File: config.mk
export PLATFORM = ihp-sg13g2
export DESIGN_NAME = fixed_float_pipe
export DESIGN_NICKNAME = d
export VERILOG_FILES = /design/src/rtl/fixed_float_pipe.sv
export SDC_FILE = /design/constraint.sdc
export NUM_CORES = 1
export LEC_CHECK = 0
export BUFFER_PORTS_ARGS = -buffer_cell sg13g2_buf_2
export CORE_MARGIN = 30
export CORE_UTILIZATION = 45
export DETAILED_ROUTE_END_ITERATION = 10
export PLACE_DENSITY = 0.75
export SLEW_MARGIN = 20
export SYNTH_ARGS = -nofsm -noshare
export SYNTH_HDL_FRONTEND = slang
export SYNTH_SLANG_ARGS = --single-unit
File: constraint.sdc
create_clock -name clk -period 5.8 [get_ports clk]
set_clock_uncertainty 0.2 [all_clocks]
set_input_delay 1.16 -clock clk [delete_from_list [all_inputs] [get_ports clk]]
set_output_delay 1.16 -clock clk [all_outputs]
set_load 0.05 [all_outputs]
File: src/rtl/fixed_float_pipe.sv
// fixed_float_pipe: three-stage fixed-point to IEEE-754 single-precision
// converter with signed/unsigned and RNE/truncate selection per transaction.
// The pipeline advances as a whole whenever the output register is empty or
// being drained, so in_ready never depends on in_valid.
module fixed_float_pipe #(
  parameter int W = 32,
  parameter int Q = 16
) (
  input  logic         clk,
  input  logic         rst_n,
  input  logic         in_valid,
  output logic         in_ready,
  input  logic [W-1:0] in_data,
  input  logic         in_signed,
  input  logic         in_rnd,
  output logic         out_valid,
  input  logic         out_ready,
  output logic [31:0]  out_data,
  output logic         out_inexact,
  output logic         out_zero
);

  // Biased exponent when the leading one already sits at bit W-1.
  localparam logic [7:0] EXP_TOP = 8'(W - 1 - Q + 127);

  // Count of zeros above the leading one; W for a zero input.
  function automatic logic [7:0] lead_zeros(input logic [W-1:0] v);
    logic [7:0] n;
    n = 8'(W);
    for (int i = 0; i < W; i++) begin
      if (v[i]) n = 8'(W - 1 - i);
    end
    return n;
  endfunction

  logic adv;

  // Stage 1 registers: sign, magnitude, rounding mode.
  logic         s1_valid;
  logic         s1_sign;
  logic         s1_rnd;
  logic [W-1:0] s1_mag;

  // Stage 2 registers: normalised magnitude and biased exponent.
  logic         s2_valid;
  logic         s2_sign;
  logic         s2_rnd;
  logic [W-1:0] s2_norm;
  logic [7:0]   s2_exp;

  // Combinational next values.
  logic         s1_neg;
  logic [7:0]   s2_lz;
  logic         s2_zero;
  logic [W+22:0] s3_ext;
  logic [22:0]  s3_man;
  logic         s3_guard;
  logic         s3_sticky;
  logic         s3_inc;
  logic [23:0]  s3_sum;
  logic [7:0]   s3_exp;
  logic [31:0]  s3_data;

  assign adv      = !out_valid || out_ready;
  assign in_ready = adv;

  // Stage 1 input decode: two's-complement negation in W bits maps the most
  // negative value to 2^(W-1), which fits the unsigned magnitude exactly.
  assign s1_neg = in_signed && in_data[W-1];

  // Stage 2 normalisation: the leading one of a nonzero magnitude lands on
  // bit W-1, so that bit doubles as the nonzero flag further down.
  assign s2_lz   = lead_zeros(s1_mag);
  assign s2_zero = !s2_norm[W-1];

  // Stage 3 round and pack: the implicit one is dropped and 24 zero bits are
  // appended so narrow inputs pad the mantissa and guard/sticky read as 0.
  always_comb begin
    // NOTE: every always_comb output gets a default first, so no path can
    // leave it unassigned and infer a latch.
    s3_ext    = {s2_norm[W-2:0], 24'b0};
    s3_man    = s3_ext[W+22:W];
    s3_guard  = s3_ext[W-1];
    s3_sticky = |s3_ext[W-2:0];
    s3_inc    = s2_rnd && s3_guard && (s3_sticky || s3_man[0]);
    s3_sum    = {1'b0, s3_man} + {23'b0, s3_inc};
    s3_exp    = s2_exp + {7'b0, s3_sum[23]};
    s3_data   = {s2_sign, s3_exp, s3_sum[22:0]};
    if (s2_zero) s3_data = 32'h0000_0000;
  end

  // Control and output registers: valid bits and everything visible outside.
  always_ff @(posedge clk) begin
    // NOTE: sequential state uses non-blocking assignments so every register
    // samples pre-edge values regardless of statement order.
    if (!rst_n) begin
      s1_valid    <= 1'b0;
      s2_valid    <= 1'b0;
      out_valid   <= 1'b0;
      out_data    <= 32'h0000_0000;
      out_inexact <= 1'b0;
      out_zero    <= 1'b0;
    end else if (adv) begin
      s1_valid    <= in_valid;
      s2_valid    <= s1_valid;
      out_valid   <= s2_valid;
      out_data    <= s3_data;
      out_inexact <= !s2_zero && (s3_guard || s3_sticky);
      out_zero    <= s2_zero;
    end
  end

  // Internal datapath registers: loaded on every advance, bubbles included.
  always_ff @(posedge clk) begin
    // NOTE: these registers carry no reset; their contents only matter when
    // the matching valid bit, which is reset, says so.
    if (adv) begin
      s1_sign <= s1_neg;
      s1_rnd  <= in_rnd;
      s1_mag  <= s1_neg ? -in_data : in_data;
      s2_sign <= s1_sign && (s1_mag != '0);
      s2_rnd  <= s1_rnd;
      s2_norm <= s1_mag << s2_lz;
      s2_exp  <= EXP_TOP - s2_lz;
    end
  end

endmodule

==> results.md, run 1 <==
- Clock insertion delay at the later pin of the skew report: 0.30 ns
- Reg-to-reg slack, setup: 2.85 ns
- Final core occ: 51.5%
- CTS Buf Count: 17
- Layout cell share with drive strength beyond 1: 9.04%
- Setup_tns: 0 ns
- Final setup fails: 0
- Slew @ Worst Pin: 0.389 ns
- Cell area after synthesis: 14600 um^2
- Max IR drop VDD: 5240 uV
- R2R Path End: s2_norm[11]$_SDFFCE_PP0P_
- Drt pass-1 iters: 5
- PD cells: 150 nW/um^2
- Failing checks: max-fanout violations
- WHS Endpoint: s1_mag[11]$_DFFE_PP_
- Cts repair resizes: 0
- Yosys Warn Count: 1
- Critical Path RT: 4.44 ns
- Final HPWL DP: 24500 um
- Top-count cell post-synth: dfrbpq_1
- Core area: 31900 um^2
- Number of max-cap violations: 0
- Post-route ant nets: 0
- Worst r2r src: s1_mag[15]$_DFFE_PP_
- Top_reg_cell synth: dfrbpq_1
- Crit path max-delay cell type: buf_2
- Critical path data arrival time: 1.59 ns
- Cell variety after synth: 36
- Clk root buf: buf_8
- Leakage: 1050 nW
- Crit Path Class: in -> out
- CP endpoint kind: output pin
- CTS Hold Bufs: 0
- Crit path launch type: primary input
- Synth top area cells: dfrbpq_1, o21ai_1, mux2_1, nand2_1, nor2_1
- Area Growth Syn to Fin: 12.8%
- CP dominant cell by count: buf_2
- Total wire length: 30200 um
- First-pass GRT wire length: 47100 um
- Synth area leader: dfrbpq_1
- Worst Reg-to-Reg Cells: 12
- Crit path max fanout: 3
- Max-fanout violation count: 1
- Max Slew Vio Count: 0
- WP buf/inv: 3
- Cells along the critical path: buf_2 > nor2b_1 > inv_1 > buf_2
- Critical path's top delay family: buffers and inverters
- Run status: finished with violations
- Synthesized flop and latch total: 112
- Layout Nets: 1212
- CTS tree: built
- Final min period: 2.95 ns
- Routed len/inst: 25.8 um
- Vias in the first global route: 7345
- Sequential area share after synthesis: 37.7%
- Hold Path Class: reg -> reg
- Final RePlAce weighted congestion: 0.545
- Initial Util: 45.7%
- Mapped Cells: 991
- Die height: 240 um
- Antenna fix cells: 0
- Grt total ovfl: 0
- Fin crit share: 50.9%
- Clk slew on worst S/H paths: 0.03 ns
- Worst Hold Depth: 2
- Buffers added on ports: 73
- H-tree depth: 4
- Post-CTS setup repair buffer count: 0
- Slew HR: 84.5%
- Iteration-0 DRC Markers: 454
- Pin count of the biggest net entering global routing: 17
- Num rows: 47
- Worst setup startpoint: out_ready
- Post-Syn Area per Cell: 14.7 um^2
- Max Root-Sink Buffers: 2
- Top cell type's share of synthesized area: 37.7%
- Die X: 240 um
- Initial antenna violation count: 0
- Ports: 74
- Synth top cells by count: dfrbpq_1, o21ai_1, nand2_1, nor2_1, inv_1
- Clock Sinks: 112
- Vias: 7367
- Hold Vio Cnt, Final: 0
- All-Layer GR Usage: 6.88%
- Die area: 57600 um^2
- Min-Delay Startpoint: s1_mag[11]$_DFFE_PP_
- Via/cell ratio: 6.29
- CP max stage delay: 0.16 ns
- Post-route DRC: 0
- RSZ-0062 raised after global routing: false
- Fmax: 338 MHz
- Well Taps: 0
-- worst reg2reg max path: stages, from the launching register on --
cell and delay [ns]:
dfrbpq_1 0.21, buf_1 0.16, nor2_1 0.09, a221oi_1 0.22, nand4_1 0.28, a21o_1 0.26
nand2_1 0.18, buf_1 0.24, buf_1 0.27, mux4_1 0.36, mux2_1 0.18, a221oi_1 0.16
inv_1 0.05
-- state kept, by name (all words and copies together) (netlist names) --
register     flops
s2_rnd           1
out_inexact      1
s2_valid         1
out_valid        1
s1_mag          32
s2_exp           7
s2_norm         32
out_zero         1
s1_valid         1
s1_sign          1
out_data        32
s2_sign          1
s1_rnd           1
-- how the worst max path moves through the flow --
| stage | endpoint | slack [ns] | cells after the start |
|---|---|---|---|
| floorplan | in_ready | 2.70 | 4 |
| global placement | s1_mag[30]$_DFFE_PP_ | 2.67 | 10 |
| detailed placement | s1_mag[31]$_DFFE_PP_ | 2.60 | 10 |
| CTS | in_ready | 2.83 | 4 |
| global route | s2_norm[11]$_SDFFCE_PP0P_ | 2.69 | 12 |
| finish | in_ready | 2.85 | 4 |
-- per-layer routing --
layer	global-route usage, %	vias up	routed length (um)
Metal3	11.7	253	14200
Metal4	0.135	4	1610
Metal5	0	-	13
Metal2	16.2	3325	14400
Metal1	-	3785	-
-- area by class of cell --
type | instances | area (um^2)
Clock buffer | 17 | 749
Fill cell | 1830 | 15500
Inverter | 58 | 316
Multi-Input combinational cell | 724 | 7860
Sequential cell | 112 | 5490
Tie cell | 112 | 813
Timing Repair Buffer | 149 | 1210
-- kinds of logic after synthesis --
family / share of synthesized area [%]
buf+inv: 8.34
other cells: 0.0498
simple gates: 22.1
compound gates: 17.1
flops: 37.7
mux: 8.62
xor+xnor: 6.18
-- report_power, final --
group,switching (mW),internal [mW]
Clock,0.216,0.413
Combinational,0.322,0.221
Sequential,0.0837,1.21
Total,0.622,1.84
-- through the flow --
stage	total power [mW]	hold WS (ns)	instance area (um^2)	setup WS, ns	cells
5_1_grt	2.57	0.0895	16400	2.69	1172
6_report	2.46	0.0788	16400	2.85	1172
3_3_place_gp	1.82	0.0723	15700	2.67	1155
2_1_floorplan	1.70	0.0606	15400	2.70	1102
3_5_place_dp	1.84	0.0743	15700	2.60	1155
4_1_cts	2.47	0.0825	16400	2.83	1172
-- cells in the final DEF, fill, tap and decap left out, types with 36 or more instances in the layout --
master,Yosys,final
buf_1,47,76
tiehi,1,112
nor2_1,89,89
a21oi_1,52,52
nand3_1,36,36
o21ai_1,107,107
mux2_1,44,44
inv_1,58,58
dfrbpq_1,112,112
nand2_1,101,101
buf_2,33,73
xnor2_1,44,44
(Power assumes the default switching activity.)
==> inputs of run 2 (changes only) <==
--- a/config.mk
+++ b/config.mk
@@ -9,7 +9,7 @@
 export CORE_MARGIN = 30
 export CORE_UTILIZATION = 45
 export DETAILED_ROUTE_END_ITERATION = 10
-export PLACE_DENSITY = 0.75
+export PLACE_DENSITY = 0.77
 export SLEW_MARGIN = 20
 export SYNTH_ARGS = -nofsm -noshare
 export SYNTH_HDL_FRONTEND = slang
==> constraint.sdc (replaced) <==
create_clock -name clk -period 2.5 [get_ports clk]
set_clock_uncertainty 0.2 [all_clocks]
set_input_delay 0.5 -clock clk [delete_from_list [all_inputs] [get_ports clk]]
set_output_delay 0.5 -clock clk [all_outputs]
set_load 0.05 [all_outputs]
==> run 2 against run 1 <==
Compared with the run above:
- the flow still finishes with violations (max-fanout violations)
- non-clock buffer count increased by 29
- largest power group unchanged
- clock-buffer cell count unchanged
- core utilization increased by 0.88 points
- final area increased by 1.7%
- largest cell class unchanged
- worst setup slack got worse by 2.7 ns
- first-iteration DRC count increased by 8.6%
- clock power increased by 130%
- via count increased by 1.6%
- die area unchanged
- worst hold slack improved by 0.0034 ns
==> results.md, run 2 (same netlist as run 1, synthesis figures left out) <==
- Well Taps: 0 (unchanged)
- Run status: finished with violations
- PD cells: 344 nW/um^2 (+130%)
- Post-route ant nets: 0 (unchanged)
- CTS Buf Count: 17 (unchanged)
- Final setup fails: 0 (unchanged)
- Number of max-cap violations: 0 (unchanged)
- Area Growth Syn to Fin: 14.7%
- Grt total ovfl: 0 (unchanged)
- Num rows: 47 (unchanged)
- Clock share of power: 25.3% (-0.3 points)
- Fmax: 430 MHz
- Final RePlAce weighted congestion: 0.543 (-0.29%)
- Metal2 Routed Length: 14900 um (+3.5%)
- Crit path launch type: flop
- Fillcell total: 1812 (-0.98%)
- RSZ-0062 raised after global routing: false
- Setup_tns: 0 ns (unchanged)
- Max-fanout violation count: 1 (unchanged)
- Die area: 57600 um^2 (unchanged)
- Die X: 240 um (unchanged)
- Initial antenna violation count: 0 (unchanged)
- Routed len/inst: 25.6 um (-0.76%)
- Multi-input logic area: 7870 um^2 (about the same)
- Vias: 7485 (+1.6%)
- Buffers added on ports: 73 (unchanged)
- Switching power: 1.45 mW (+130%)
- Max Slew Vio Count: 0 (unchanged)
- Antenna fix cells: 0 (unchanged)
- Leakage: 1030 nW (-1.2%)
- Cell area after layout: 16700 um^2 (+1.7%)
- Switch share: 25.2% (-0.039 points)
- Failing checks: max-fanout violations
- Crit Path Class: reg -> reg
- Pin count of the biggest net entering global routing: 17 (unchanged)
- Total wire length: 30700 um (+1.7%)
- Vias in the first global route: 7539 (+2.6%)
- Clk slew on worst S/H paths: 0.03 ns (about the same)
- Max IR drop VDD: 13100 uV (+150%)
- Die height: 240 um (unchanged)
- Comb pwr share: 22.5% (+0.4 points)
- Post-route DRC: 0 (unchanged)
- Crit path max fanout: 6 (+3)
- CP endpoint kind: flop
- Metal4 wire len: 1410 um (-13%)
- Commonest cells after routing, fill and taps aside: dfrbpq_1, tiehi, o21ai_1, nand2_1, buf_1
- CTS tree: built
- Via/cell ratio: 6.23 (-0.85%)
- Hold Slack: 0.0821 ns (+0.00338 ns)
- Max Root-Sink Buffers: 2 (unchanged)
- Largest regs: out_data: 32 flops, s1_mag: 32 flops, s2_norm: 32 flops
- Clock Sinks: 112 (unchanged)
- Sequential fraction of design power: 52.2% (about the same)
- Core area: 31900 um^2 (unchanged)
- Clock insertion delay at the later pin of the skew report: 0.30 ns (about the same)
- Ports: 74 (unchanged)
- DR WL Metal3: 14400 um (+1.5%)
- Slew @ Worst Pin: 0.463 ns (+0.0736 ns)
- All-Layer GR Usage: 7.00% (+0.12 points)
- H-tree depth: 4 (unchanged)
- Hold Path Class: reg -> reg
- Critical Path RT: 2.49 ns (-1.95 ns)
- Final min period: 2.33 ns
- Power Total: 5.74 mW (+130%)
- Post-Place Cell Area: 15900 um^2 (+1.6%)
- Register area: 5490 um^2 (unchanged)
- Slew HR: 81.5% (-2.9 points)
- Clk root buf: buf_8
- Layout cell share with drive strength beyond 1: 9.99% (+0.95 points)
- Worst Reg-to-Reg Cells: 11 (-1)
- Drt pass-1 iters: 5 (unchanged)
- Hold Vio Cnt, Final: 0 (unchanged)
- Initial Util: 45.7% (unchanged)
- Layout Nets: 1241 (+2.4%)
- CTS Hold Bufs: 0 (unchanged)
- Final HPWL DP: 25000 um (+1.9%)
- Internal power: 4.29 mW (+130%)
- Critical path data arrival time: 2.31 ns (+0.72 ns)
- Final core occ: 52.4% (+0.88 points)
- Iteration-0 DRC Markers: 493 (+8.6%)
- First-pass GRT wire length: 47800 um (+1.4%)
- Worst Hold Depth: 2 (unchanged)
- Fin crit share: 93.0%
==> run 2: cell types whose count changed in the layout (fill, tap and decap cells not counted) <==
cell     before  now
buf_1        76   92
buf_2        73   82
buf_4         0    2
buf_8         1    3
a21oi_1      52   51
a21oi_2       3    4
==> run 2: layer usage <==
metal | part of all wire, % | global-route usage, % | vias up
Metal1 | - | - | 3846
Metal2 | 49 | 16.1 | 3395
Metal3 | 47 | 12.0 | 238
Metal4 | 4.6 | 0.368 | 6
Metal5 | 0.055 | 0 | -
==> run 2: path summary, 6_finish.rpt <==
check | slack, ns | from | endpoint
worst max register to register | 0.17 | s1_mag[15]$_DFFE_PP_ | s2_norm[22]$_SDFFCE_PP0P_
worst max-delay path | 0.17 | s1_mag[15]$_DFFE_PP_ | s2_norm[22]$_SDFFCE_PP0P_
worst min-delay path | 0.08 | out_data[25]$_SDFFE_PN0P_ | out_data[25]$_SDFFE_PN0P_
worst min register to register | 0.08 | out_data[25]$_SDFFE_PN0P_ | out_data[25]$_SDFFE_PN0P_
==> run 2: what timing repair did <==
action,4_1_cts,5_1_grt
setup buffers,0,2
endpoints found under the hold margin,0,0
setup endpoints to repair,0,4
gates resized for setup,0,1
==> run 2: power by group through the flow <==
| stage | Clock [mW] | Combinational [mW] | Sequential, mW |
|---|---|---|---|
| after floorplan | 0 | 0.891 | 3.05 |
| after global placement | 0 | 1.25 | 3.00 |
| after detailed placement | 0 | 1.27 | 3.02 |
| after CTS | 1.48 | 1.27 | 3.00 |
| after global routing | 1.55 | 1.40 | 3.03 |
| final | 1.46 | 1.29 | 3.00 |
==> run 2: layout make-up <==
cell class / instances / area share, %
clock buffer: 17 / 4.48
sequential: 112 / 32.8
timing repair buffer: 178 / 8.90
tie: 112 / 4.86
inverter: 58 / 1.89
multi-input combinational: 724 / 47.0
==> run 2: critical path, stage by stage, from the launching register on <==
cell and delay [ns]:
dfrbpq_1 0.21, nor2_1 0.08, a221oi_1 0.22, nand4_1 0.28, a21o_1 0.19, buf_1 0.16, a21oi_2 0.18, a221oi_1 0.11
buf_2 0.15, and2_1 0.08, a221oi_1 0.20, a21o_1 0.16
==> run 2: per-stage QoR <==
stage	worst slack, ns	cells
finish	0.174	1201
global route	0.0427	1201
CTS	0.0278	1199
detailed placement	0.0498	1182
global placement	0.121	1182
floorplan	0.330	1102
==> inputs of run 3 (changes only) <==
--- a/config.mk
+++ b/config.mk
@@ -5,11 +5,12 @@
 export SDC_FILE = /design/constraint.sdc
 export NUM_CORES = 1
 export LEC_CHECK = 0
-export BUFFER_PORTS_ARGS = -buffer_cell sg13g2_buf_2
+export ABC_AREA = 1
+export BUFFER_PORTS_ARGS = -buffer_cell sg13g2_buf_4
 export CORE_MARGIN = 30
 export CORE_UTILIZATION = 45
 export DETAILED_ROUTE_END_ITERATION = 10
-export PLACE_DENSITY = 0.77
+export PLACE_DENSITY = 0.78
 export SLEW_MARGIN = 20
 export SYNTH_ARGS = -nofsm -noshare
 export SYNTH_HDL_FRONTEND = slang
==> run 3 against run 2 <==
Compared with the run above:
- critical path type is now in -> reg
- area after synthesis is 8.1% lower
- the run ends with max-fanout violations, negative setup slack unresolved
- global-route usage is 1.7 points higher
- worst hold slack better by 0.0066 ns
- largest power group unchanged
- clock power hardly changed
- cell count is 32% higher
==> results.md, run 3 <==
- Pin count of the biggest net entering global routing: 17 (unchanged)
- CTS Hold Bufs: 0 (unchanged)
- Crit path max fanout: 2 (-4)
- R2R Path End: out_data[27]$_SDFFE_PN0P_
- All-Layer GR Usage: 8.69% (+1.7 points)
- Sequential fraction of design power: 48.4% (-3.8 points)
- Buffers added on ports: 73 (unchanged)
- CP max stage delay: 0.14 ns (-0.14 ns)
- Synthesized flop and latch total: 112 (unchanged)
- Number of max-cap violations: 0 (unchanged)
- Final min period: 3.51 ns (+1.18 ns)
- Cell area after synthesis: 13400 um^2 (-8.1%)
- Clock share of power: 24.5% (-0.8 points)
- Die height: 233 um (-3.1%)
- Vias in the first global route: 8894 (+18%)
- Post-Syn Area per Cell: 12.7 um^2 (-14%)
- Run status: finished with violations
- Min-Delay Startpoint: s1_valid$_SDFFE_PN0P_
- Comb pwr share: 27.2% (+4.7 points)
- Layout cell share with drive strength beyond 1: 22.5% (+13 points)
- CTS Buf Count: 17 (unchanged)
- Setup slack after layout: -1.01 ns (-1.18 ns)
- Antenna fix cells: 0 (unchanged)
- Post-route DRC: 0 (unchanged)
- Fin crit share: 140% (+47 points)
- Setup_tns: -26.39 ns (-26.39 ns)
- Post-route ant nets: 0 (unchanged)
- Non-Filler Instances: 1582 (+32%)
- Critical Path RT: 2.47 ns (-0.02 ns)
- Routed len/inst: 21.9 um (-14%)
- Max IR drop VDD: 38600 uV (+190%)
- Failing checks: max-fanout violations, negative setup slack
- CP endpoint kind: flop
- Worst Hold Depth: 2 (unchanged)
- Top cell type's share of synthesized area: 41.0% (+3.3 points)
- Sequential area share after synthesis: 41.0% (+3.3 points)
- Fillcell total: 1471 (-19%)
- CTS tree: built
- Worst r2r src: s2_norm[7]$_SDFFCE_PP0P_
- Critical path data arrival time: 3.48 ns (+1.17 ns)
- Slew @ Worst Pin: 0.590 ns (+0.128 ns)
- Power Total: 5.99 mW (+4.3%)
- Total wire length: 34700 um (+13%)
- Clk slew on worst S/H paths: 0.03 ns (about the same)
- Clock insertion delay at the later pin of the skew report: 0.31 ns (about the same)
- H-tree depth: 4 (unchanged)
- Core area: 29200 um^2 (-8.4%)
- PD cells: 309 nW/um^2 (-10%)
- Largest regs: out_data: 32 flops, s1_mag: 32 flops, s2_norm: 32 flops
- Mapped Cells: 1054 (+6.4%)
- GRT busiest layer: Metal2
- WHS Endpoint: s1_valid$_SDFFE_PN0P_
- Hold Path Class: reg -> reg
- Internal power: 4.42 mW (+2.9%)
- Drt pass-1 iters: 4 (-1)
- Top-count cell post-synth: nand2_1
- Via/cell ratio: 5.47 (-12%)
- Crit Path Class: in -> reg
- Yosys Warn Count: 1 (unchanged)
- Top_reg_cell synth: dfrbpq_1
- Initial Util: 45.8% (+0.15 points)
- Commonest cells after routing, fill and taps aside: buf_1, nand3_1, nand2_1, nand2_2, tiehi
- Synth area leader: dfrbpq_1
- Fmax: 285 MHz (-34%)
- Area Growth Syn to Fin: 44.7%
- Ports: 74 (unchanged)
- Initial antenna violation count: 0 (unchanged)
- Grt total ovfl: 0 (unchanged)
- Clock Sinks: 112 (unchanged)
- Post-Place Cell Area: 16500 um^2 (+3.6%)
- Vias: 8647 (+16%)
- Die X: 233 um (-3.1%)
- Leakage: 756 nW (-27%)
- Metal4 Track Usage GR: 1.43% (+1.1 points)
- Reg-to-reg slack, setup: -0.70 ns (-0.87 ns)
- Max Root-Sink Buffers: 2 (unchanged)
- Worst Reg-to-Reg Cells: 45 (+34)
- Slew HR: 76.5% (-5.1 points)
- Iteration-0 DRC Markers: 551 (+12%)
- Final setup fails: 61 (+61)
- Max Slew Vio Count: 0 (unchanged)
- Switching power: 1.57 mW (+8.7%)
- Synth top cells by count: nand2_1, nand3_1, dfrbpq_1, inv_1, a21oi_1
- Final RePlAce weighted congestion: 0.523 (-3.8%)
- Clk root buf: buf_8
- Synth top area cells: dfrbpq_1, nand2_1, nand3_1, a21oi_1, inv_1
- Cell variety after synth: 33 (-8.3%)
- First-pass GRT wire length: 56100 um (+17%)
- Final core occ: 66.3% (+14 points)
- RSZ-0062 raised after global routing: true
- Cell area after layout: 19400 um^2 (+16%)
- Num rows: 45 (-4.3%)
- Metal3 GRT Util: 12.3% (+0.31 points)
- Final HPWL DP: 23100 um (-7.4%)
- GRT Metal2 Usage: 22.2% (+6.2 points)
- Switch share: 26.3% (+1.0 points)
- Layout Nets: 1622 (+31%)
- CP dominant cell by count: buf_1
- Crit path launch type: primary input
- Well Taps: 0 (unchanged)
- Die area: 54100 um^2 (-6.1%)
- Crit path max-delay cell type: or2_1
- Inst Count DP: 1409 (+19%)
- Hold Vio Cnt, Final: 0 (unchanged)
- Max-fanout violation count: 1 (unchanged)
- Commonest non-fill, non-tap cell in the layout: buf_1
[run 3: cell count changes after synthesis, sizes merged, moves of 16 or more]
cell,before,now
xnor2,44,15
inv,58,113
o21ai,107,48
nand2,104,273
a21o,19,3
and2,24,5
buf,96,56
a22oi,35,6
a21oi,55,95
nand3,36,174
mux2,44,2
a221oi,26,0
nor3,22,3
[run 3: timing repair]
item / CTS / global route
pin swaps: 71 / 90
setup buffers: 248 / 83
gates resized for setup: 112 / 104
endpoints found under the hold margin: 0 / 0
endpoints found under the setup margin: 52 / 76
[run 3: final cells by class]
cell class / instances / area [um^2] / area share [%]
multi-input combinational: 772 / 7260 / 37.4
sequential: 112 / 5490 / 28.3
inverter: 113 / 688 / 3.55
timing repair buffer: 456 / 4380 / 22.6
clock buffer: 17 / 749 / 3.87
tie: 112 / 813 / 4.19
[run 3: critical path, delay by kind of cell]
kind	cells	cell delay (ns)
buffers and inverters	35	2.41
AO/OA/AOI/OAI	1	0.07
AND/OR/NAND/NOR	5	0.41
XOR/XNOR	1	0.12
[run 3: cells by family (layout without fill, tap and decap cells)]
kind of cell / Yosys count / in the layout / synth area share (%)
DFF: 112 / 112 / 41.0
xor gates and xnor gates: 31 / 31 / 3.36
and+or+nand+nor: 587 / 587 / 36.1
AOI/OAI and AO/OA: 152 / 152 / 10.5
buffers and inverters: 169 / 586 / 8.76
muxes: 2 / 2 / 0.271
other: 1 / 112 / 0.0542
[run 3: worst max-delay path by stage]
stage	to	cells after the start	from	slack, ns
after global placement	s1_mag[31]$_DFFE_PP_	33	in_data[0]	-0.74
after global routing	s1_mag[6]$_DFFE_PP_	42	in_data[0]	-1.18
after CTS	s1_mag[31]$_DFFE_PP_	33	in_data[1]	-0.48
after floorplan	s1_mag[31]$_DFFE_PP_	32	in_data[0]	-0.54
after detailed placement	s1_mag[31]$_DFFE_PP_	33	in_data[0]	-0.83
final	s1_mag[6]$_DFFE_PP_	42	in_data[0]	-1.01
[run 3: per-layer routing]
metal	vias to the layer above	wire length (um)
Metal2	3808	18100
Metal3	396	14000
Metal5	-	12
Metal1	4438	-
Metal4	5	2620
[run 3: stage by stage]
step / setup WS (ns) / hold slack (ns)
floorplan: -0.539 / 0.0662
global placement: -0.738 / 0.0775
detailed placement: -0.830 / 0.0826
CTS: -0.479 / 0.0909
global route: -1.18 / 0.110
finish: -1.01 / 0.0887
[run 3: power groups by stage]
stage	combinational, mW	sequential, mW	clock [mW]
CTS	1.52	2.89	1.49
global route	1.78	2.92	1.55
floorplan	0.714	3.02	0
global placement	1.29	2.90	0
detailed placement	1.32	2.91	0
finish	1.63	2.90	1.47
